Note: the PDK is modified. The flow below ran on IHP SG13G2 with a modified .lib file, in which the cells' delays, pin capacitances and power were randomly rescaled. The results are therefore not those of the original IHP SG13G2. The other PDK files (.lef, .gds, wire RC) are unchanged.

[src/rtl/adiabatic_pclk_sequencer.sv]
// Four-phase stepwise power-clock sequencer for adiabatic logic rails.
// Phase i lags phase i-1 by one quarter; stop drains charge back before returning to idle.
module adiabatic_pclk_sequencer #(
  parameter int unsigned RAMP_STEPS = 4,
  parameter int unsigned LVL_W      = $clog2(RAMP_STEPS + 1),
  parameter int unsigned PCNT_W     = 16
) (
  input  logic                 clk,
  input  logic                 rst,
  input  logic                 start,
  input  logic                 stop,
  output logic [4*LVL_W-1:0]   pos_lvl,
  output logic [4*LVL_W-1:0]   neg_lvl,
  output logic [1:0]           quarter,
  output logic [LVL_W-1:0]     step,
  output logic                 running,
  output logic                 busy,
  output logic [PCNT_W-1:0]    period_cnt
);

  typedef enum logic [1:0] {StIdle, StRun, StDrain} state_e;

  localparam logic [LVL_W-1:0] LastStep = LVL_W'(RAMP_STEPS - 1);
  localparam logic [LVL_W-1:0] FullLvl  = LVL_W'(RAMP_STEPS);

  state_e              state_q, state_d;
  logic [1:0]          quarter_q, quarter_d;
  logic [LVL_W-1:0]    step_q, step_d;
  logic [PCNT_W-1:0]   period_q, period_d;
  logic                stop_pend_q, stop_pend_d;
  logic                drain_half_q, drain_half_d;
  logic [3:0]          en_q, en_d;
  logic [4*LVL_W-1:0]  pos_q, pos_d, neg_q, neg_d;
  logic                running_q, running_d, busy_q, busy_d;
  logic                wrap;
  logic [1:0]          r;
  logic [LVL_W-1:0]    lvl;

  assign wrap = (step_q == LastStep);

  always_comb begin
    state_d      = state_q;
    quarter_d    = quarter_q;
    step_d       = step_q;
    period_d     = period_q;
    stop_pend_d  = stop_pend_q;
    drain_half_d = drain_half_q;

    // Counters advance identically in RUN and DRAIN.
    if (state_q != StIdle) begin
      step_d = wrap ? '0 : step_q + LVL_W'(1);
      if (wrap) begin
        quarter_d = quarter_q + 2'd1;
        if (quarter_q == 2'd3) period_d = period_q + PCNT_W'(1);
      end
    end

    unique case (state_q)
      StIdle: begin
        if (start && !stop) begin
          state_d   = StRun;
          quarter_d = '0;
          step_d    = '0;
        end
      end
      StRun: begin
        if (stop) stop_pend_d = 1'b1;
        if (wrap && (stop_pend_q || stop)) begin
          state_d      = StDrain;
          stop_pend_d  = 1'b0;
          drain_half_d = 1'b0;
        end
      end
      StDrain: begin
        if (wrap) begin
          if (drain_half_q) begin
            state_d      = StIdle;
            quarter_d    = '0;
            step_d       = '0;
            drain_half_d = 1'b0;
          end else begin
            drain_half_d = 1'b1;
          end
        end
      end
      default: state_d = StIdle;
    endcase
  end

  // A phase only drives its rail after it has started a ramp-up, so no level ever jumps;
  // in DRAIN a phase reaching ramp-up is inhibited for good.
  always_comb begin
    en_d  = '0;
    pos_d = '0;
    neg_d = '0;
    r     = '0;
    lvl   = '0;
    for (int i = 0; i < 4; i++) begin
      r = quarter_d - 2'(i);
      unique case (state_d)
        StRun:   en_d[i] = en_q[i] | (r == 2'd0);
        StDrain: en_d[i] = en_q[i] & (r != 2'd0);
        default: en_d[i] = 1'b0;
      endcase
      unique case (r)
        2'd0:    lvl = step_d + LVL_W'(1);
        2'd1:    lvl = FullLvl;
        2'd2:    lvl = LastStep - step_d;
        default: lvl = '0;
      endcase
      if (!en_d[i]) lvl = '0;
      pos_d[i*LVL_W +: LVL_W] = lvl;
      neg_d[i*LVL_W +: LVL_W] = FullLvl - lvl;
    end
    running_d = (state_d == StRun);
    busy_d    = (state_d != StIdle);
  end

  always_ff @(posedge clk) begin
    if (rst) begin
      state_q      <= StIdle;
      quarter_q    <= '0;
      step_q       <= '0;
      period_q     <= '0;
      stop_pend_q  <= 1'b0;
      drain_half_q <= 1'b0;
      en_q         <= '0;
      pos_q        <= '0;
      neg_q        <= {4{FullLvl}};
      running_q    <= 1'b0;
      busy_q       <= 1'b0;
    end else begin
      state_q      <= state_d;
      quarter_q    <= quarter_d;
      step_q       <= step_d;
      period_q     <= period_d;
      stop_pend_q  <= stop_pend_d;
      drain_half_q <= drain_half_d;
      en_q         <= en_d;
      pos_q        <= pos_d;
      neg_q        <= neg_d;
      running_q    <= running_d;
      busy_q       <= busy_d;
    end
  end

  assign pos_lvl    = pos_q;
  assign neg_lvl    = neg_q;
  assign quarter    = quarter_q;
  assign step       = step_q;
  assign running    = running_q;
  assign busy       = busy_q;
  assign period_cnt = period_q;

endmodule

[config.mk]
export PLATFORM = ihp-sg13g2
export DESIGN_NAME = adiabatic_pclk_sequencer
export DESIGN_NICKNAME = d
export VERILOG_FILES = /design/src/rtl/adiabatic_pclk_sequencer.sv
export SDC_FILE = /design/constraint.sdc
export NUM_CORES = 1
export LEC_CHECK = 0
export ABC_AREA = 1
export BUFFER_PORTS_ARGS = -buffer_cell sg13g2_buf_4
export CAP_MARGIN = 20
export CORE_MARGIN = 24
export CORE_UTILIZATION = 55
export CTS_BUF_LIST = sg13g2_buf_2 sg13g2_buf_4 sg13g2_buf_8
export CTS_CLUSTER_DIAMETER = 50
export DETAILED_ROUTE_END_ITERATION = 7
export LIB_FILES = /design/modified/sg13g2_stdcell_typ_1p20V_25C.lib
export PLACE_DENSITY = 0.81
export SYNTH_ARGS = -nofsm -noshare
export SYNTH_HDL_FRONTEND = slang
export SYNTH_SLANG_ARGS = --single-unit
[constraint.sdc]
create_clock -name clk -period 3.1 [get_ports clk]
set_input_delay 0.62 -clock clk [delete_from_list [all_inputs] [get_ports clk]]
set_output_delay 0.62 -clock clk [all_outputs]
set_load 0.01 [all_outputs]
[ihp-sg13g2_excerpts/config.mk]
# From ihp-sg13g2/config.mk (excerpt)
# A value set with ?= is a default, which the design's own settings replace.
export DONT_USE_CELLS += \
sg13g2_lgcp_1 \
sg13g2_sighold \
sg13g2_slgcp_1 \
sg13g2_dfrbp_2
export IO_PLACER_V ?= Metal2
export IO_PLACER_H ?= Metal3
export MIN_ROUTING_LAYER    ?= Metal2
export MAX_ROUTING_LAYER    ?= Metal5
[ihp-sg13g2_excerpts/tech.lef]
# From ihp-sg13g2/lef/sg13g2_tech.lef (excerpt)
LAYER Metal1
  TYPE ROUTING ;
  DIRECTION HORIZONTAL ;
  PITCH 0.42 ;
  WIDTH 0.16 ;
END Metal1
LAYER Metal2
  TYPE ROUTING ;
  DIRECTION VERTICAL ;
  PITCH 0.48 ;
  WIDTH 0.20 ;
END Metal2
LAYER Metal3
  TYPE ROUTING ;
  DIRECTION HORIZONTAL ;
  PITCH 0.42 ;
  WIDTH 0.20 ;
END Metal3
LAYER Metal4
  TYPE ROUTING ;
  DIRECTION VERTICAL ;
  PITCH 0.48 ;
  WIDTH 0.20 ;
END Metal4
LAYER Metal5
  TYPE ROUTING ;
  DIRECTION HORIZONTAL ;
  PITCH 0.42 ;
  WIDTH 0.20 ;
END Metal5
# From ihp-sg13g2/lef/sg13g2_stdcell.lef (excerpt)
SITE CoreSite
  CLASS CORE ;
  SIZE 0.48 BY 3.78 ;
END CoreSite
[ihp-sg13g2_excerpts/setRC.tcl]
# From ihp-sg13g2/setRC.tcl (excerpt)
# kohm/um and pF/um, for estimates until the routed wires are extracted.
set_layer_rc -layer Metal2 -resistance 2.53519E-03 -capacitance 1.69121E-04
set_layer_rc -layer Metal3 -resistance 1.54329E-03 -capacitance 1.82832E-04
set_layer_rc -layer Metal4 -resistance 6.31424E-04 -capacitance 1.66454E-04
set_layer_rc -layer Metal5 -resistance 6.84051E-04 -capacitance 8.57431E-05
set_wire_rc -signal -resistance 2.07259E-03 -capacitance 1.73072E-04
set_wire_rc -clock -resistance 2.48603E-03 -capacitance 1.44812E-04
[ihp-sg13g2_excerpts/modified/cells.lib]
/* modified .lib: these are not the original PDK's values */
/* Excerpt of the modified library that the flow read. Cells: for some kinds of gate, the type with
   the most instances after synthesis (run 1). It also covers part of the worst setup path after
   layout (run 1). Some of that path's arcs have their delay table, with only the index points near
   the path's slews and loads. Further tables are examples, with their first few index points only.
   Everything else is left out. */
/* /design/modified/sg13g2_stdcell_typ_1p20V_25C.lib (modified) */
library (sg13g2_stdcell_typ_1p20V_25C) {
  delay_model : table_lookup;
  capacitive_load_unit (1,pf);
  leakage_power_unit : "1pW";
  time_unit : "1ns";
  voltage_unit : "1V";
  input_threshold_pct_fall : 50;
  input_threshold_pct_rise : 50;
  nom_voltage : 1.2;
  output_threshold_pct_fall : 50;
  output_threshold_pct_rise : 50;
  slew_lower_threshold_pct_fall : 20;
  slew_lower_threshold_pct_rise : 20;
  slew_upper_threshold_pct_fall : 80;
  slew_upper_threshold_pct_rise : 80;
  power_lut_template (POWER_7x7ds1) {
    variable_1 : input_transition_time;
    variable_2 : total_output_net_capacitance;
  }
  lu_table_template (TIMING_DELAY_7x7ds1) {
    variable_1 : input_net_transition;
    variable_2 : total_output_net_capacitance;
  }
  power_lut_template (passive_POWER_7x1ds1) {
    variable_1 : input_transition_time;
  }
  cell (sg13g2_a21oi_1) {
    area : 9.072;
    cell_leakage_power : 262.152;
    pin (Y) {
      direction : "output";
      function : "!((A1*A2)+B1)";
      timing () {
        related_pin : "A1";
        timing_sense : negative_unate;
        timing_type : combinational;
        cell_rise (TIMING_DELAY_7x7ds1) {
          index_1 ("0.0186, 0.0966, 0.174");
          index_2 ("0.001, 0.0234");
          values ( \
            "0.0567613, 0.216231", \
            "0.0879038, 0.255506", \
            "0.104951, 0.288527" \
          );
        }
      }
    }
    pin (A1) {
      direction : "input";
      capacitance : 0.00325503;
    }
    pin (A2) {
      direction : "input";
      capacitance : 0.00329345;
    }
    pin (B1) {
      direction : "input";
      capacitance : 0.00310855;
    }
  }
  cell (sg13g2_and2_1) {
    area : 9.072;
    cell_leakage_power : 291.733;
    pin (X) {
      direction : "output";
      function : "(A*B)";
      timing () {
        related_pin : "A";
        timing_sense : positive_unate;
        timing_type : combinational;
        cell_rise (TIMING_DELAY_7x7ds1) {
          index_1 ("0.0186, 0.0966, 0.174");
          index_2 ("0.001, 0.0234");
          values ( \
            "0.0643086, 0.13103", \
            "0.0955326, 0.163198", \
            "0.116023, 0.184489" \
          );
        }
      }
    }
    pin (A) {
      direction : "input";
      capacitance : 0.00249171;
    }
    pin (B) {
      direction : "input";
      capacitance : 0.0024854;
    }
  }
  cell (sg13g2_buf_1) {
    area : 7.2576;
    cell_leakage_power : 187.539;
    pin (X) {
      direction : "output";
      function : "A";
    }
    pin (A) {
      direction : "input";
      capacitance : 0.00205968;
    }
  }
  cell (sg13g2_buf_4) {
    area : 14.5152;
    pin (X) {
      direction : "output";
      function : "A";
      timing () {
        related_pin : "A";
        timing_sense : positive_unate;
        timing_type : combinational;
        cell_fall (TIMING_DELAY_7x7ds1) {
          index_1 ("0.0186, 0.0966");
          index_2 ("0.001, 0.0936");
          values ( \
            "0.0649424, 0.131712", \
            "0.103839, 0.171657" \
          );
        }
      }
    }
    pin (A) {
      direction : "input";
      capacitance : 0.00336896;
    }
  }
  cell (sg13g2_dfrbpq_1) {
    area : 48.9888;
    cell_leakage_power : 1194.61;
    pin (Q) {
      direction : "output";
      function : "IQ";
      timing () {
        related_pin : "CLK";
        timing_sense : non_unate;
        timing_type : rising_edge;
        cell_rise (TIMING_DELAY_7x7ds1) {
          index_1 ("0.0186, 0.0966, 0.174");
          index_2 ("0.001, 0.0234, 0.039");
          values ( \
            "0.175069, 0.248143, 0.296657", \
            "0.217149, 0.290866, 0.33951", \
            "0.245898, 0.31948, 0.368112" \
          );
        }
      }
    }
    pin (CLK) {
      direction : "input";
      capacitance : 0.00254811;
      internal_power () {
        rise_power (passive_POWER_7x1ds1) {
          index_1 ("0.0186, 0.0966, 0.174");
          values ( \
            "0.00684902, 0.00660951, 0.00662588" \
          );
        }
      }
    }
    pin (D) {
      direction : "input";
      capacitance : 0.00130605;
    }
    pin (RESET_B) {
      direction : "input";
      capacitance : 0.00467973;
    }
    ff (IQ,IQN) {
      clear : "RESET_B'";
      clocked_on : "CLK";
      next_state : "D";
    }
  }
  cell (sg13g2_inv_1) {
    area : 5.4432;
    cell_leakage_power : 114.666;
    pin (Y) {
      direction : "output";
      function : "!(A)";
      internal_power () {
        related_pin : "A";
        rise_power (POWER_7x7ds1) {
          index_1 ("0.0186, 0.0966");
          index_2 ("0.001, 0.0234, 0.039");
          values ( \
            "0.00162466, 0.00208921, 0.00208282", \
            "0.00162417, 0.00183061, 0.00191264" \
          );
        }
      }
    }
    pin (A) {
      direction : "input";
      capacitance : 0.00312552;
    }
  }
  cell (sg13g2_inv_2) {
    area : 7.2576;
    pin (Y) {
      direction : "output";
      function : "!(A)";
      timing () {
        related_pin : "A";
        timing_sense : negative_unate;
        timing_type : combinational;
        cell_rise (TIMING_DELAY_7x7ds1) {
          index_1 ("0.0186, 0.0966");
          index_2 ("0.001, 0.0468");
          values ( \
            "0.017703, 0.0834591", \
            "0.0333269, 0.125449" \
          );
        }
      }
    }
    pin (A) {
      direction : "input";
      capacitance : 0.00618562;
    }
  }
  cell (sg13g2_nand2_1) {
    area : 7.2576;
    cell_leakage_power : 173.053;
    pin (Y) {
      direction : "output";
      function : "!(A*B)";
      internal_power () {
        related_pin : "B";
        rise_power (POWER_7x7ds1) {
          index_1 ("0.0186, 0.0966");
          index_2 ("0.001, 0.0234");
          values ( \
            "0.00132352, 0.00142363", \
            "0.00122002, 0.00133127" \
          );
        }
      }
    }
    pin (A) {
      direction : "input";
      capacitance : 0.00225103;
    }
    pin (B) {
      direction : "input";
      capacitance : 0.00232293;
    }
  }
  cell (sg13g2_nand4_1) {
    area : 10.8864;
    pin (Y) {
      direction : "output";
      function : "!(A*B*C*D)";
      timing () {
        related_pin : "C";
        timing_sense : negative_unate;
        timing_type : combinational;
        cell_fall (TIMING_DELAY_7x7ds1) {
          index_1 ("0.0186, 0.0966");
          index_2 ("0.001, 0.0234");
          values ( \
            "0.0681031, 0.221118", \
            "0.0901624, 0.246908" \
          );
        }
      }
    }
    pin (A) {
      direction : "input";
      capacitance : 0.0022394;
    }
    pin (B) {
      direction : "input";
      capacitance : 0.00234807;
    }
    pin (C) {
      direction : "input";
      capacitance : 0.00236267;
    }
    pin (D) {
      direction : "input";
      capacitance : 0.00233949;
    }
  }
  cell (sg13g2_nor2_1) {
    area : 7.2576;
    cell_leakage_power : 202.333;
    pin (Y) {
      direction : "output";
      function : "!(A+B)";
      timing () {
        related_pin : "A";
        timing_sense : negative_unate;
        timing_type : combinational;
        cell_fall (TIMING_DELAY_7x7ds1) {
          index_1 ("0.3294, 0.6408");
          index_2 ("0.001, 0.0234");
          values ( \
            "0.117899, 0.288388", \
            "0.154939, 0.395193" \
          );
        }
      }
    }
    pin (A) {
      direction : "input";
      capacitance : 0.00325353;
    }
    pin (B) {
      direction : "input";
      capacitance : 0.00312339;
    }
  }
  cell (sg13g2_o21ai_1) {
    area : 9.072;
    cell_leakage_power : 157.034;
    pin (Y) {
      direction : "output";
      function : "!((A1+A2)*B1)";
      timing () {
        related_pin : "A2";
        timing_sense : negative_unate;
        timing_type : combinational;
        cell_rise (TIMING_DELAY_7x7ds1) {
          index_1 ("0.0966, 0.174");
          index_2 ("0.001, 0.0234");
          values ( \
            "0.0799866, 0.229313", \
            "0.0987732, 0.260983" \
          );
        }
      }
    }
    pin (A1) {
      direction : "input";
      capacitance : 0.00259609;
    }
    pin (A2) {
      direction : "input";
      capacitance : 0.00257226;
    }
    pin (B1) {
      direction : "input";
      capacitance : 0.00247142;
    }
  }
  cell (sg13g2_or2_1) {
    area : 9.072;
    cell_leakage_power : 237.833;
    pin (X) {
      direction : "output";
      function : "(A+B)";
      timing () {
        related_pin : "A";
        timing_sense : positive_unate;
        timing_type : combinational;
        cell_rise (TIMING_DELAY_7x7ds1) {
          index_1 ("0.0186, 0.0966");
          index_2 ("0.001, 0.0234");
          values ( \
            "0.0856774, 0.185958", \
            "0.142166, 0.243243" \
          );
        }
      }
    }
    pin (A) {
      direction : "input";
      capacitance : 0.00244406;
    }
    pin (B) {
      direction : "input";
      capacitance : 0.00227415;
    }
  }
  cell (sg13g2_tiehi) {
    area : 7.2576;
    cell_leakage_power : 145.746;
    pin (L_HI) {
      direction : "output";
      function : "1";
    }
  }
  cell (sg13g2_xor2_1) {
    area : 14.5152;
    cell_leakage_power : 214.388;
    pin (X) {
      direction : "output";
      function : "(A^B)";
      timing () {
        related_pin : "A";
        timing_sense : non_unate;
        timing_type : combinational;
        cell_rise (TIMING_DELAY_7x7ds1) {
          index_1 ("0.0186, 0.0966");
          index_2 ("0.001, 0.0234, 0.039");
          values ( \
            "0.0939619, 0.305067, 0.449653", \
            "0.139743, 0.358027, 0.503083" \
          );
        }
      }
    }
    pin (A) {
      direction : "input";
      capacitance : 0.00505584;
    }
    pin (B) {
      direction : "input";
      capacitance : 0.00451934;
    }
  }
}
The following results are with the modified .lib, not the original.
* Use of the excerpt's cells after synthesis (run 1) *
cells by type
  cell type                     count  area of all instances (um^2)
  inv_1                         75     408.2
  nand2_1                       69     500.8
  dfrbpq_1                      50     2449.4
  o21ai_1                       22     199.6
  nand4_1                       11     119.8
  inv_2                         10     72.6
  buf_1                         6      43.5
  nor2_1                        4      29.0
  a21oi_1                       3      27.2
  buf_4                         2      29.0
  xor2_1                        2      29.0
  and2_1                        1      9.1
  or2_1                         1      9.1
  tiehi                         1      7.3
  types not in the excerpt (7)  66     635.0
  all cells                     323    4568.7

* Worst setup path after layout (run 1), arc by arc *
With extracted wires. A load is pins plus wire; the timer also models wire resistance, so a delay can differ from the table's value at that load.

launch
  path kind = input -> register
  arrival at the input port = 0.6200 ns

arc by arc
  cell type  timing arc  edge in and out  input wire delay (ns)  input transition (ns)  fanout  load (pF)  arc delay (ns)
  buf_4      A->X        fall->fall       0.0000                 0.0001                 3       0.0099     0.0621
  inv_1      A->Y        fall->rise       0.0001                 0.0228                 1       0.0029     0.0270
  nand4_1    C->Y        rise->fall       0.0000                 0.0203                 4       0.0167     0.1761
  nand2_1    B->Y        fall->rise       0.0001                 0.1819                 1       0.0035     0.0675
  nand2_1    A->Y        rise->fall       0.0000                 0.0492                 1       0.0030     0.0416
  o21ai_1    B1->Y       fall->rise       0.0000                 0.0300                 7       0.0403     0.1519
  nor2_1     A->Y        rise->fall       0.0004                 0.3789                 5       0.0153     0.2397
  o21ai_1    A2->Y       fall->rise       0.0001                 0.1723                 1       0.0032     0.1142
  nand2b_1   B->Y        rise->fall       0.0000                 0.0829                 1       0.0066     0.0714
  inv_2      A->Y        fall->rise       0.0001                 0.0480                 6       0.0180     0.0516
  nand2_1    A->Y        rise->fall       0.0001                 0.0468                 1       0.0050     0.0484
  inv_1      A->Y        fall->rise       0.0000                 0.0378                 1       0.0028     0.0307

end of the path
  arrival time = 1.7031 ns
  data required time = 3.2042 ns
  path slack = 1.5010 ns

The following results are with the modified .lib, not the original.
==> results of run 1 <==
-- worst max-delay path: stages --
cell	delay (ns)
sg13g2_buf_4	0.06
sg13g2_inv_1	0.03
sg13g2_nand4_1	0.18
sg13g2_nand2_1	0.07
sg13g2_nand2_1	0.04
sg13g2_o21ai_1	0.15
sg13g2_nor2_1	0.24
sg13g2_o21ai_1	0.11
sg13g2_nand2b_1	0.07
sg13g2_inv_2	0.05
sg13g2_nand2_1	0.05
sg13g2_inv_1	0.03
-- logic make-up after synthesis --
| family | count (synthesis) | share of synthesized area |
|---|---|---|
| AND/OR/NAND/NOR | 148 | 0.275 |
| AO/OA/AOI/OAI | 26 | 0.0524 |
| flip-flops | 50 | 0.536 |
| buffers and inverters | 96 | 0.128 |
| other | 1 | 0.00159 |
| XOR/XNOR | 2 | 0.00635 |
-- worst paths after layout --
check | start | to | slack, ns | depth (start not counted)
worst max register to register | step[2]$_SDFF_PP0_ | pos_lvl[9]$_SDFF_PP0_ | 1.62 | 12
worst min register to register | stop_pend_q$_SDFFE_PP0P_ | stop_pend_q$_SDFFE_PP0P_ | 0.35 | 4
worst min-delay path | stop_pend_q$_SDFFE_PP0P_ | stop_pend_q$_SDFFE_PP0P_ | 0.35 | 4
worst max-delay path | stop | pos_lvl[9]$_SDFF_PP0_ | 1.50 | 12
-- cell usage after synthesis, drive strengths merged --
cell type	n	area, um2
nor2b	1	9.07
and2	1	9.07
inv	88	513
dfrbpq	50	2450
nand3	28	254
nand2	80	621
nor3	1	16.3
nand4	11	120
a21oi	3	27.2
nor2	4	29.0
tiehi	1	7.26
buf	8	72.6
nand2b	21	191
or2	1	9.07
a21o	1	12.7
xor2	2	29.0
o21ai	22	200
-- power by group through the flow --
stage	clock network (uW)	registers [uW]	logic (uW)
floorplan	0	554	29.6
global placement	0	553	48.7
detailed placement	0	553	49.4
CTS	257	545	49.5
global route	280	545	57.6
finish	245	545	50.1
-- layout make-up --
class	count	area, um2
timing repair buffer	55	762
clock buffer	15	185
multi-input combinational	176	1530
inverter	88	513
fill	397	2090
sequential	50	2450
tie	50	363
-- layer usage --
metal / track usage / wire (um) / vias up
Metal3: 0.0762 / 2930 / 46
Metal2: 0.155 / 4280 / 856
Metal5: 0 / 5 / -
Metal1: - / - / 1172
Metal4: 0 / 243 / 2
-- state kept, by name, summed over array words and instances (netlist names) --
name,count
busy,1
drain_half_q,1
en_q,4
neg_lvl,8
period_cnt,16
pos_lvl,12
quarter,2
state_q,2
step,3
stop_pend_q,1
-- stage by stage --
step           hold slack, ns  instance area, um2  worst slack (ns)  utilization
6_report                0.354                5800              1.50        0.735
5_1_grt                 0.372                5800              1.40        0.735
4_1_cts                 0.355                5800              1.54        0.735
3_5_place_dp            0.337                5610              1.30        0.712
3_3_place_gp            0.334                5610              1.35        0.712
2_1_floorplan           0.323                4920              1.56            -
==> results.txt, run 1 <==
The setup TNS is 0 ns. The final standard cell count with taps included and fillers excluded came out at 434. The pin count of the biggest net entering global routing is 9. The share of the cycle needed by the critical path after routing is 0.516. The number of storage elements in the synthesis netlist came out at 50. The tapcell count came out at 0. Power spread over the standard cell area amounts to 145 mW/mm2. The height of the chip is 139 um. The clock passes through at most 2 buffers. After detailed routing, the number of remaining DRC violations is 0. The number of H-tree levels came out at 3.

The total die area is 0.0194 mm2. The total clock sinks is 50. The core area came out at 0.00789 mm2.

The classification of the worst setup path is in -> reg. For this run, the register share of the synthesized area comes to 0.536. The number of hold violations in the final report was 0.

The initial core utilization is 0.579. Before antenna repair, the detailed router went through 4 iterations. The proportion of layout cells with a drive suffix above 1 is 0.207. Setup repair after global routing left no endpoint under its margin. The growth of design area from synthesis to finish came out at 26.9%. Measured against its own limit, the worst slew margin works out to 0.849. The routed design has 7460 um of wire. The clock-pin slew reported for the worst setup and hold paths after clock tree synthesis is 0.05 ns. The max-fanout violation count came to 0. The count of instances resized after the clock tree is built is 0.

The number of buffers added for setup after CTS is 0. The number of top-level design ports is 51. STA classifies the critical path endpoint as a flip-flop. The total instance count after detailed placement came out at 419. The number of maximum-capacitance constraint violations is 0.

The Yosys warning count came out at 1. After the last flow step, the layout net total stands at 434. In this run the worst path has a maximum fanout of 7. The internal power of the cells totals 677 uW.

The post-synthesis instance total is 323. The slew at the pin with the worst max-slew slack came out at 0.379 ns. In this run the core area contains 23 standard-cell rows. The static power due to leakage came out at 0.366 uW. The worst setup path is launched from an input port. The total inserted antenna cells came out at 0. The flow ran to the end, and the final reports show no timing, DRC or antenna violations. The number of antenna-violating nets in the routed design is 0. The chip width is 139 um. The root buffer cell is sg13g2_buf_4. The first-pass GRT wire length is 12,200 um.

The minimum clock period after layout is 1.60 ns. After synthesis the cells add up to 0.00457 mm2. The library cell used most frequently in the layout, excluding fill and tap cells, is sg13g2_inv_1. The path class of the tightest hold or removal check is reg -> reg.

The placed wire-length estimate is 6270 um. Of the total power, combinational logic draws 0.060. The portion of total power attributed to sequential cells is 0.649. The count of hold-fix buffers inserted at cts came out at 0. The largest voltage drop on the vdd net is 1630 uV. Setup violations remaining at the end of the flow were counted as 0.

Global routing finished with a remaining overflow of 0. The number of port buffers came out at 50. The number of vias in the routed layout came out at 2,076. The number of DRC violations after detailed-routing iteration 0 came out at 144. The switching power came out at 164 uW. The synthesized netlist contains 21 unique library cells.

The total power consumption of the routed design came out at 841 uW. The clock share of power came out at 0.292. The routability congestion estimate is 0.513. The mean instance size in the synthesized netlist is 14.1 um2. The required time at the worst-slack endpoint came out at 3.20 ns. The data arrival at the endpoint of the critical path is 1.70 ns. The library cells used most frequently in the layout, excluding fill and tap cells, are 75 x sg13g2_inv_1, 69 x sg13g2_nand2_1, 59 x sg13g2_buf_4. Of the total power, the share spent switching nets is 0.195. Between clock sinks in the finished design, the worst skew comes to 0.00518 ns. The number of CTS-inserted buffers is 9. The highest achievable clock rate is 625 MHz. The average via count per standard cell came out at 4.78.

The insertion delay to the later sink of the worst-skew pair is 0.23 ns. TritonCTS built the clock tree. The number of antenna violations at the first check in global routing came out at 0. The number of global-route vias before repair was 2,031.

The routed length per placed instance is 17.2 um. The final max-slew violation count is 0. The total global-route track usage came out at 0.0554.
(Power assumes the default switching activity.)
==> run 2: changes to the inputs <==
--- a/config.mk
+++ b/config.mk
@@ -5,7 +5,7 @@
 export SDC_FILE = /design/constraint.sdc
 export NUM_CORES = 1
 export LEC_CHECK = 0
-export ABC_AREA = 1
+export ABC_AREA = 0
 export BUFFER_PORTS_ARGS = -buffer_cell sg13g2_buf_4
 export CAP_MARGIN = 20
 export CORE_MARGIN = 24
@@ -14,7 +14,7 @@
 export CTS_CLUSTER_DIAMETER = 50
 export DETAILED_ROUTE_END_ITERATION = 7
 export LIB_FILES = /design/modified/sg13g2_stdcell_typ_1p20V_25C.lib
-export PLACE_DENSITY = 0.81
+export PLACE_DENSITY = 0.8
 export SYNTH_ARGS = -nofsm -noshare
 export SYNTH_HDL_FRONTEND = slang
 export SYNTH_SLANG_ARGS = --single-unit
==> constraint.sdc (replaced) <==
create_clock -name clk -period 1.6 [get_ports clk]
set_input_delay 0.32 -clock clk [delete_from_list [all_inputs] [get_ports clk]]
set_output_delay 0.32 -clock clk [all_outputs]
set_load 0.01 [all_outputs]
The following results are with the modified .lib, not the original.
==> run 2 against run 1 <==
  * The flow now finishes with violations (negative setup slack)
  * Sequential cell count stayed put
  * Critical path depth decreased by 2
  * Register-to-register slack worse by 1.7 ns
  * Critical path type is now reg -> reg
==> results.txt, run 2 <==
The number of port buffers came out at 50. Among the stages of the critical path, the cell type that occurs most often is sg13g2_buf_2. The first-pass GRT wire length is 14,700 um. The number of global-route vias before repair is 2,419. Among all flip-flop cells after synthesis, the most frequent one is sg13g2_dfrbpq_1. The insertion delay to the later sink of the worst-skew pair is 0.24 ns. For the pin with the worst max-slew slack, the measured transition is 0.262 ns. The Yosys warning count is 1. The number of CTS-inserted buffers came out at 9.

The initial core utilization is 0.589. In the global route stage, overall resource usage came out at 0.0658. The total global routing overflow came out at 0. STA puts the critical path data arrival time at 1.83 ns. The post-route standard cell area excluding fillers is 0.00667 mm2. For this run, the detailed router's first-pass iteration total came to 4. Counting flops and latches in the post-synthesis netlist gives 50. The worst setup path is captured at a flip-flop. The most frequent standard cell in the layout excluding fill and tap cells is sg13g2_buf_4. The main combinational cell family by area after synthesis is simple AND/OR/NAND/NOR gates.

Yosys instantiated no cell more often than sg13g2_dfrbpq_1. The height of the chip is 141 um. After synthesis, the cell types taking the most area are sg13g2_dfrbpq_1 52%, sg13g2_nor2_1 5.2%, sg13g2_and2_1 3.2%.

The number of antenna-violating nets in the routed design is 0. The share of cell area taken by muxes after synthesis came out at 0.00382. The highest cell delay on the worst timing path came out at 0.27 ns. The CTS tree is done. The total die area is 0.0199 mm2. Entering global routing, the biggest net connects 9 pins.

The simple-gate share of the synthesized area is 0.263. The worst clock skew on the final layout came out at 0.00851 ns. The checks that failed: negative setup slack. The classification of the worst setup path is reg -> reg. The average via count per standard cell is 5.13. The design draws 1650 uW. The flow ran to the end, but the final reports show violations.

For this design the ratio of total power to cell area is 248 mW/mm2. The netlist area before placement came out at 0.00475 mm2. The part of the Yosys area used for sequential elements is 0.516. The number of antenna violations at the first check in global routing came out at 0. The critical path goes through nand3b_1 > buf_2 > buf_1 > o21ai_1 > a22oi_1 > buf_2 > or3_1 > a221oi_1 > buf_2 > and2_1. The chip width came out at 141 um. The total Metal3 wirelength after detailed routing came out at 4060 um.

The largest buffer count on any clock path is 2. CTS placed an instance of sg13g2_buf_4 at the clock tree root. The routed wire length is 9710 um. The max-fanout violation count was 0. For this design the static power due to leakage is 0.292 uW.

The number of flip-flops under the largest register name came out at 16. The growth of design area from synthesis to finish is 40.5%. The minimum setup slack after placement is -0.164 ns. The final max-slew violation count is 0. The post-detailed-route DRC marker count is 0.

The xor-xnor portion of the synthesized cell area is 0.0550. The clock-pin slew reported for the worst setup and hold paths after clock tree synthesis is 0.05 ns. The required time at the worst-slack endpoint came out at 1.70 ns. The share of synthesized area in the top cell type comes to 0.516. The post-layout net count came out at 468.

After synthesis, the netlist uses 31 different library cells. At the end of routability-driven placement, the weighted congestion stood at 0.511. The number of DRC violations after detailed-routing iteration 0 came out at 244. The library cells used most frequently in the layout, excluding fill and tap cells, are 60 x sg13g2_buf_4, 59 x sg13g2_buf_1, 50 x sg13g2_tiehi. The routed length per placed instance is 20.8 um. The largest voltage drop on the vdd net is 3290 uV. The number of setup violations in the final report came out at 22.

The floorplan has 23 rows. The number of hold violations in the final report is 0. The placed wire-length estimate came out at 7230 um. STA classifies the critical path startpoint as a flip-flop. The mean instance size in the synthesized netlist came out at 16.9 um2. The share of the core filled with cells in the final layout came out at 0.828. In the final layout, the share of cells above drive strength 1 is 0.261.

The highest achievable clock rate is 579 MHz. In the finished design, the share of the clock period the worst path needs comes to 1.08. The highest fanout seen on the critical path came out at 7. The class of the tightest hold or removal check is in -> reg. The core area is 0.00805 mm2.

The number of top-level design ports is 51. The headroom to the max-slew limit came out at 0.896. The placed instances occupy a cell area of 0.00609 mm2. The worst hold slack came out at 0.262 ns.

The tapcell count is 0. By count the netlist is led by 50 x sg13g2_dfrbpq_1, 34 x sg13g2_nor2_1, 21 x sg13g2_nand2_1. Summed over all instances, the cell type with the most area after synthesis is sg13g2_dfrbpq_1.

The number of vias in the routed layout is 2,403. Setup repair after global routing could not meet its margin everywhere. Across the run, the number of max-cap violations was 0. The post-synthesis instance total is 281. The wire length on Metal2 came out at 5280 um. The minimum clock period after layout came out at 1.73 ns. The share of the synthesized area in compound gates (AO/OA/AOI/OAI) came out at 0.0921. The total clock sinks is 50. The final worst-path setup slack is -0.128 ns.

The total inserted antenna cells is 0. The number of H-tree levels is 3. The Metal4 layer wire length in the routed design is 371 um. The master of the slowest instance on the critical path is sg13g2_or3_1.
==> run 2: changes by cell type in the layout (fill, tap and decap cells not counted), sizes merged, moves of 11 or more <==
| cell | change |
|---|---|
| buf | +87 |
| inv | -72 |
| nand2 | -59 |
| nor2 | +32 |
| nand3 | -20 |
| and2 | +16 |
| nand2b | -16 |
| o21ai | -11 |
==> run 2: worst max-delay path: cells and delay by family, from the launching register on <==
kind / cells / cell delay (ns)
buffers and inverters: 4 / 0.48
AO/OA/AOI/OAI: 3 / 0.43
flip-flops: 1 / 0.20
AND/OR/NAND/NOR: 3 / 0.48
==> run 2: final timing paths <==
kind	to	startpoint	depth (start not counted)	slack, ns
max	neg_lvl[7]$_SDFF_PP0_	step[2]$_SDFF_PP0_	10	-0.13
min	period_cnt[0]$_SDFFE_PP0P_	rst	2	0.26
max reg2reg	neg_lvl[7]$_SDFF_PP0_	step[2]$_SDFF_PP0_	10	-0.13
min reg2reg	stop_pend_q$_SDFFE_PP0P_	stop_pend_q$_SDFFE_PP0P_	2	0.37
==> run 2: metal layers <==
metal / up-vias / track usage / part of all wire
Metal3: 64 / 0.102 / 0.42
Metal5: - / 0 / 0
Metal4: 0 / 0.00117 / 0.038
Metal1: 1316 / - / -
Metal2: 1023 / 0.168 / 0.54
==> run 2: final cells by class <==
type                       instances  area (um2)
sequential                        50        2450
multi-input combinational        195        2060
timing repair buffer             142        1520
fill                             323        1390
tie                               50         363
clock buffer                      15         185
inverter                          16        87.1
==> run 2: cells by family (layout without fill, tap and decap cells) <==
logic type                after synthesis  after routing
AOI/OAI and AO/OA                      40             40
other                                   1             50
DFF                                    50             50
xor gates and xnor gates               18             18
and+or+nand+nor                       136            136
buffers and inverters                  35            173
muxes                                   1              1
==> run 2: per-stage QoR <==
step                instances  setup TNS (ns)
floorplan                 330         -0.0130
global placement          426           -1.51
detailed placement        426           -2.51
CTS                       448         -0.0373
global route              468           -5.07
finish                    468           -1.39
==> run 2: report_power, final <==
part	internal, uW	switching, uW	total [uW]
Combinational	41.9	77.2	119
Sequential	1050	4.29	1050
Clock	228	257	485
Total	1320	338	1650
==> run 2: timing repair <==
item                       CTS  global route
hold buffers                 0             0
setup buffers                7            24
pin swaps                    8            27
setup endpoints to repair   19            37
gates resized for setup      7            39
cloned                       0             0
==> run 3: changes to the inputs <==
--- a/config.mk
+++ b/config.mk
@@ -8,13 +8,15 @@
 export ABC_AREA = 0
 export BUFFER_PORTS_ARGS = -buffer_cell sg13g2_buf_4
 export CAP_MARGIN = 20
+export CELL_PAD_IN_SITES_DETAIL_PLACEMENT = 2
+export CELL_PAD_IN_SITES_GLOBAL_PLACEMENT = 2
 export CORE_MARGIN = 24
-export CORE_UTILIZATION = 55
+export CORE_UTILIZATION = 38
 export CTS_BUF_LIST = sg13g2_buf_2 sg13g2_buf_4 sg13g2_buf_8
 export CTS_CLUSTER_DIAMETER = 50
 export DETAILED_ROUTE_END_ITERATION = 7
 export LIB_FILES = /design/modified/sg13g2_stdcell_typ_1p20V_25C.lib
-export PLACE_DENSITY = 0.8
+export PLACE_DENSITY_LB_ADDON = 0.1
 export SYNTH_ARGS = -nofsm -noshare
 export SYNTH_HDL_FRONTEND = slang
 export SYNTH_SLANG_ARGS = --single-unit
The following results are with the modified .lib, not the original.
==> run 3 against run 2 <==
  * The flow still finishes with violations (negative setup slack)
  * Register-to-register slack worse by 0.32 ns
  * Sequential power hardly changed
  * Non-clock buffer count up 45
  * Total power grew 7.5%
  * Clock power grew 17%
  * Setup slack worse by 0.32 ns
  * First-iteration DRC count is 35% higher
  * Fmax fell by 16%
  * Wire length is 96% higher
  * Clock-buffer cell count rose by 1
  * Critical endpoint is now pos_lvl[5]$_SDFF_PP0_
==> results.txt, run 3 (same netlist as run 2, synthesis figures left out) <==
The run finished, with violations left. The checks that failed: negative setup slack. STA classifies the critical path endpoint as a flip-flop. The chip width is 160 um.

The number of flip-flops under the largest register name is 16. The number of antenna-violating nets in the routed design is 0. Tracing the worst setup path back leads to its startpoint at step[2]$_SDFF_PP0_. The clock-pin slew reported for the worst setup and hold paths after clock tree synthesis is 0.06 ns.

The highest fanout seen on the critical path is 4. The height of the chip is 160 um. The number of maximum-capacitance constraint violations is 0. The first global-routing pass estimated 23,100 um of wire. On the final layout, the worst hold slack is 0.284 ns. Clock tree synthesis inserted a total of 9 buffers. The number of antenna violations at the first check in global routing is 0. Setup repair after global routing could not meet its margin everywhere.

Clock skew on the completed layout was measured at 0.0173 ns. The Metal3 global-route usage came out at 0.106. The post-layout net count came out at 513. The routed design uses 7130 um of Metal3 wire. The number of vias in the routed layout is 3,161. Metal2 is the most crowded layer. The Metal4 layer wire length in the routed design is 1490 um. The slowest stage of the critical path is the sg13g2_or4_1 cell. The library cells used most frequently in the layout, excluding fill and tap cells, are 85 x sg13g2_buf_1, 63 x sg13g2_buf_4, 50 x sg13g2_tiehi. On the worst path, the slowest cell contributes a delay of 0.38 ns. The critical path goes through nand3b_1 > buf_2 > buf_1 > or4_1 > and3_2 > or4_1 > a221oi_1 > buf_1 > and2_1. The total clock sinks came out at 50. The total inserted antenna cells came out at 0. The total global routing overflow is 0. The cell family contributing the most delay on the critical path is simple AND/OR/NAND/NOR gates. The most frequent standard cell in the layout excluding fill and tap cells is sg13g2_buf_1.

The startpoint identified for the worst register-to-register timing path is step[2]$_SDFF_PP0_. The largest buffer count on any clock path came out at 2. At the worst endpoint, the arrival time is 2.16 ns. After detailed placement, the total cell area comes to 0.00618 mm2. The final worst-path setup slack is -0.449 ns. The floorplan has 28 rows. The Metal4 layer usage reported by global route is 0.00489.

The post-route standard cell area excluding fillers came out at 0.00719 mm2. The H-tree was split into 3 levels. The number of global-route vias before repair came out at 2,968. For this design the ratio of total power to cell area is 248 mW/mm2. Wires add up to 19,000 um. The analysis attributes to cell leakage a power of 0.782 uW.

The count of hold-fix buffers inserted at cts came out at 0. The root buffer cell is sg13g2_buf_4. The largest voltage drop on the vdd net is 4830 uV. The final max-slew violation count came out at 0. The average via count per standard cell came out at 6.15.

The number of hold violations in the final report is 0. The number of port buffers came out at 50. TritonCTS built the clock tree.

The later pin in the worst-skew pair is clocked with a latency of 0.26 ns. The number of buffers and inverters on the critical path is 3. The post-detailed-route DRC marker count came out at 0.

The highest achievable clock rate came out at 488 MHz. The placed wire-length estimate came out at 9660 um. The total die area came out at 0.0255 mm2. The initial core utilization came out at 0.403. The worst pin sits at a relative slew slack of 0.849. In this run the worst hold path is classified as in -> reg. The minimum setup slack after placement came out at -0.215 ns. The wire length on Metal2 is 10,400 um. Setup violations remaining at the end of the flow were counted as 41. The length of the first detailed-routing pass in iterations came out at 4. After the first detailed-routing iteration, the DRC count stood at 330. The worst reg-to-reg setup slack is -0.45 ns. The growth of design area from synthesis to finish is 51.4%. The share of the cycle needed by the critical path after routing came out at 1.28. The routability congestion estimate is 0.512.

The startpoint type of the worst setup path is a flip-flop. By startpoint and endpoint, the worst setup path is classified as reg -> reg. For this run, the total global-route usage over all layers was measured as 0.0809. The core area came out at 0.0118 mm2. Of the cells placed in the final design, the portion with a size suffix greater than 1 is 0.292.

The minimum clock period after layout is 2.05 ns. Entering global routing, the biggest net connects 9 pins. The number of top-level design ports came out at 51.

The startpoint identified for the worst hold timing path is rst. The routed length per placed instance came out at 37.0 um. The required time at the worst-slack endpoint came out at 1.71 ns. The Metal2 track utilization from global routing came out at 0.227. The tapcell count is 0.

The max-fanout violation count came out at 0. The slew at the pin with the worst max-slew slack came out at 0.380 ns. The share of the core filled with cells in the final layout is 0.610.
run 3: area by class of cell:
type                       count  area [um2]
fill                         688        4600
sequential                    50        2460
multi-input combinational    195        2080
timing repair buffer         187        2000
tie                           50         363
clock buffer                  16         194
inverter                      16        87.1
run 3: power breakdown:
group | internal, uW | switching (uW)
logic | 50.0 | 110
clock network | 239 | 330
registers | 1040 | 5.76
run 3: per-stage QoR:
step	cells	total power [uW]	TNS, ns
final	514	1780	-10.29
after global routing	514	1850	-14.09
after CTS	481	1720	-1.76
after detailed placement	438	1190	-2.58
after global placement	438	1180	-1.11
after floorplan	330	1140	-0.0130
run 3: repair_timing:
action                                  4_1_cts  5_1_grt
endpoints found under the hold margin         0        0
resized for setup                            22       48
endpoints found under the setup margin       29       41
pin swaps                                    18       34
setup buffers                                28       37
run 3: layer usage:
layer   share of wire  up-vias
Metal1              -     1410
Metal2           0.55     1594
Metal4          0.078        0
Metal5              0        -
Metal3           0.37      157
run 3: path summary, 6_finish.rpt:
check	end	cells after the start
hold reg to reg	stop_pend_q$_SDFFE_PP0P_	2
setup / recovery	pos_lvl[5]$_SDFF_PP0_	9
hold / removal	en_q[3]$_SDFF_PP0_	2
setup reg to reg	pos_lvl[5]$_SDFF_PP0_	9
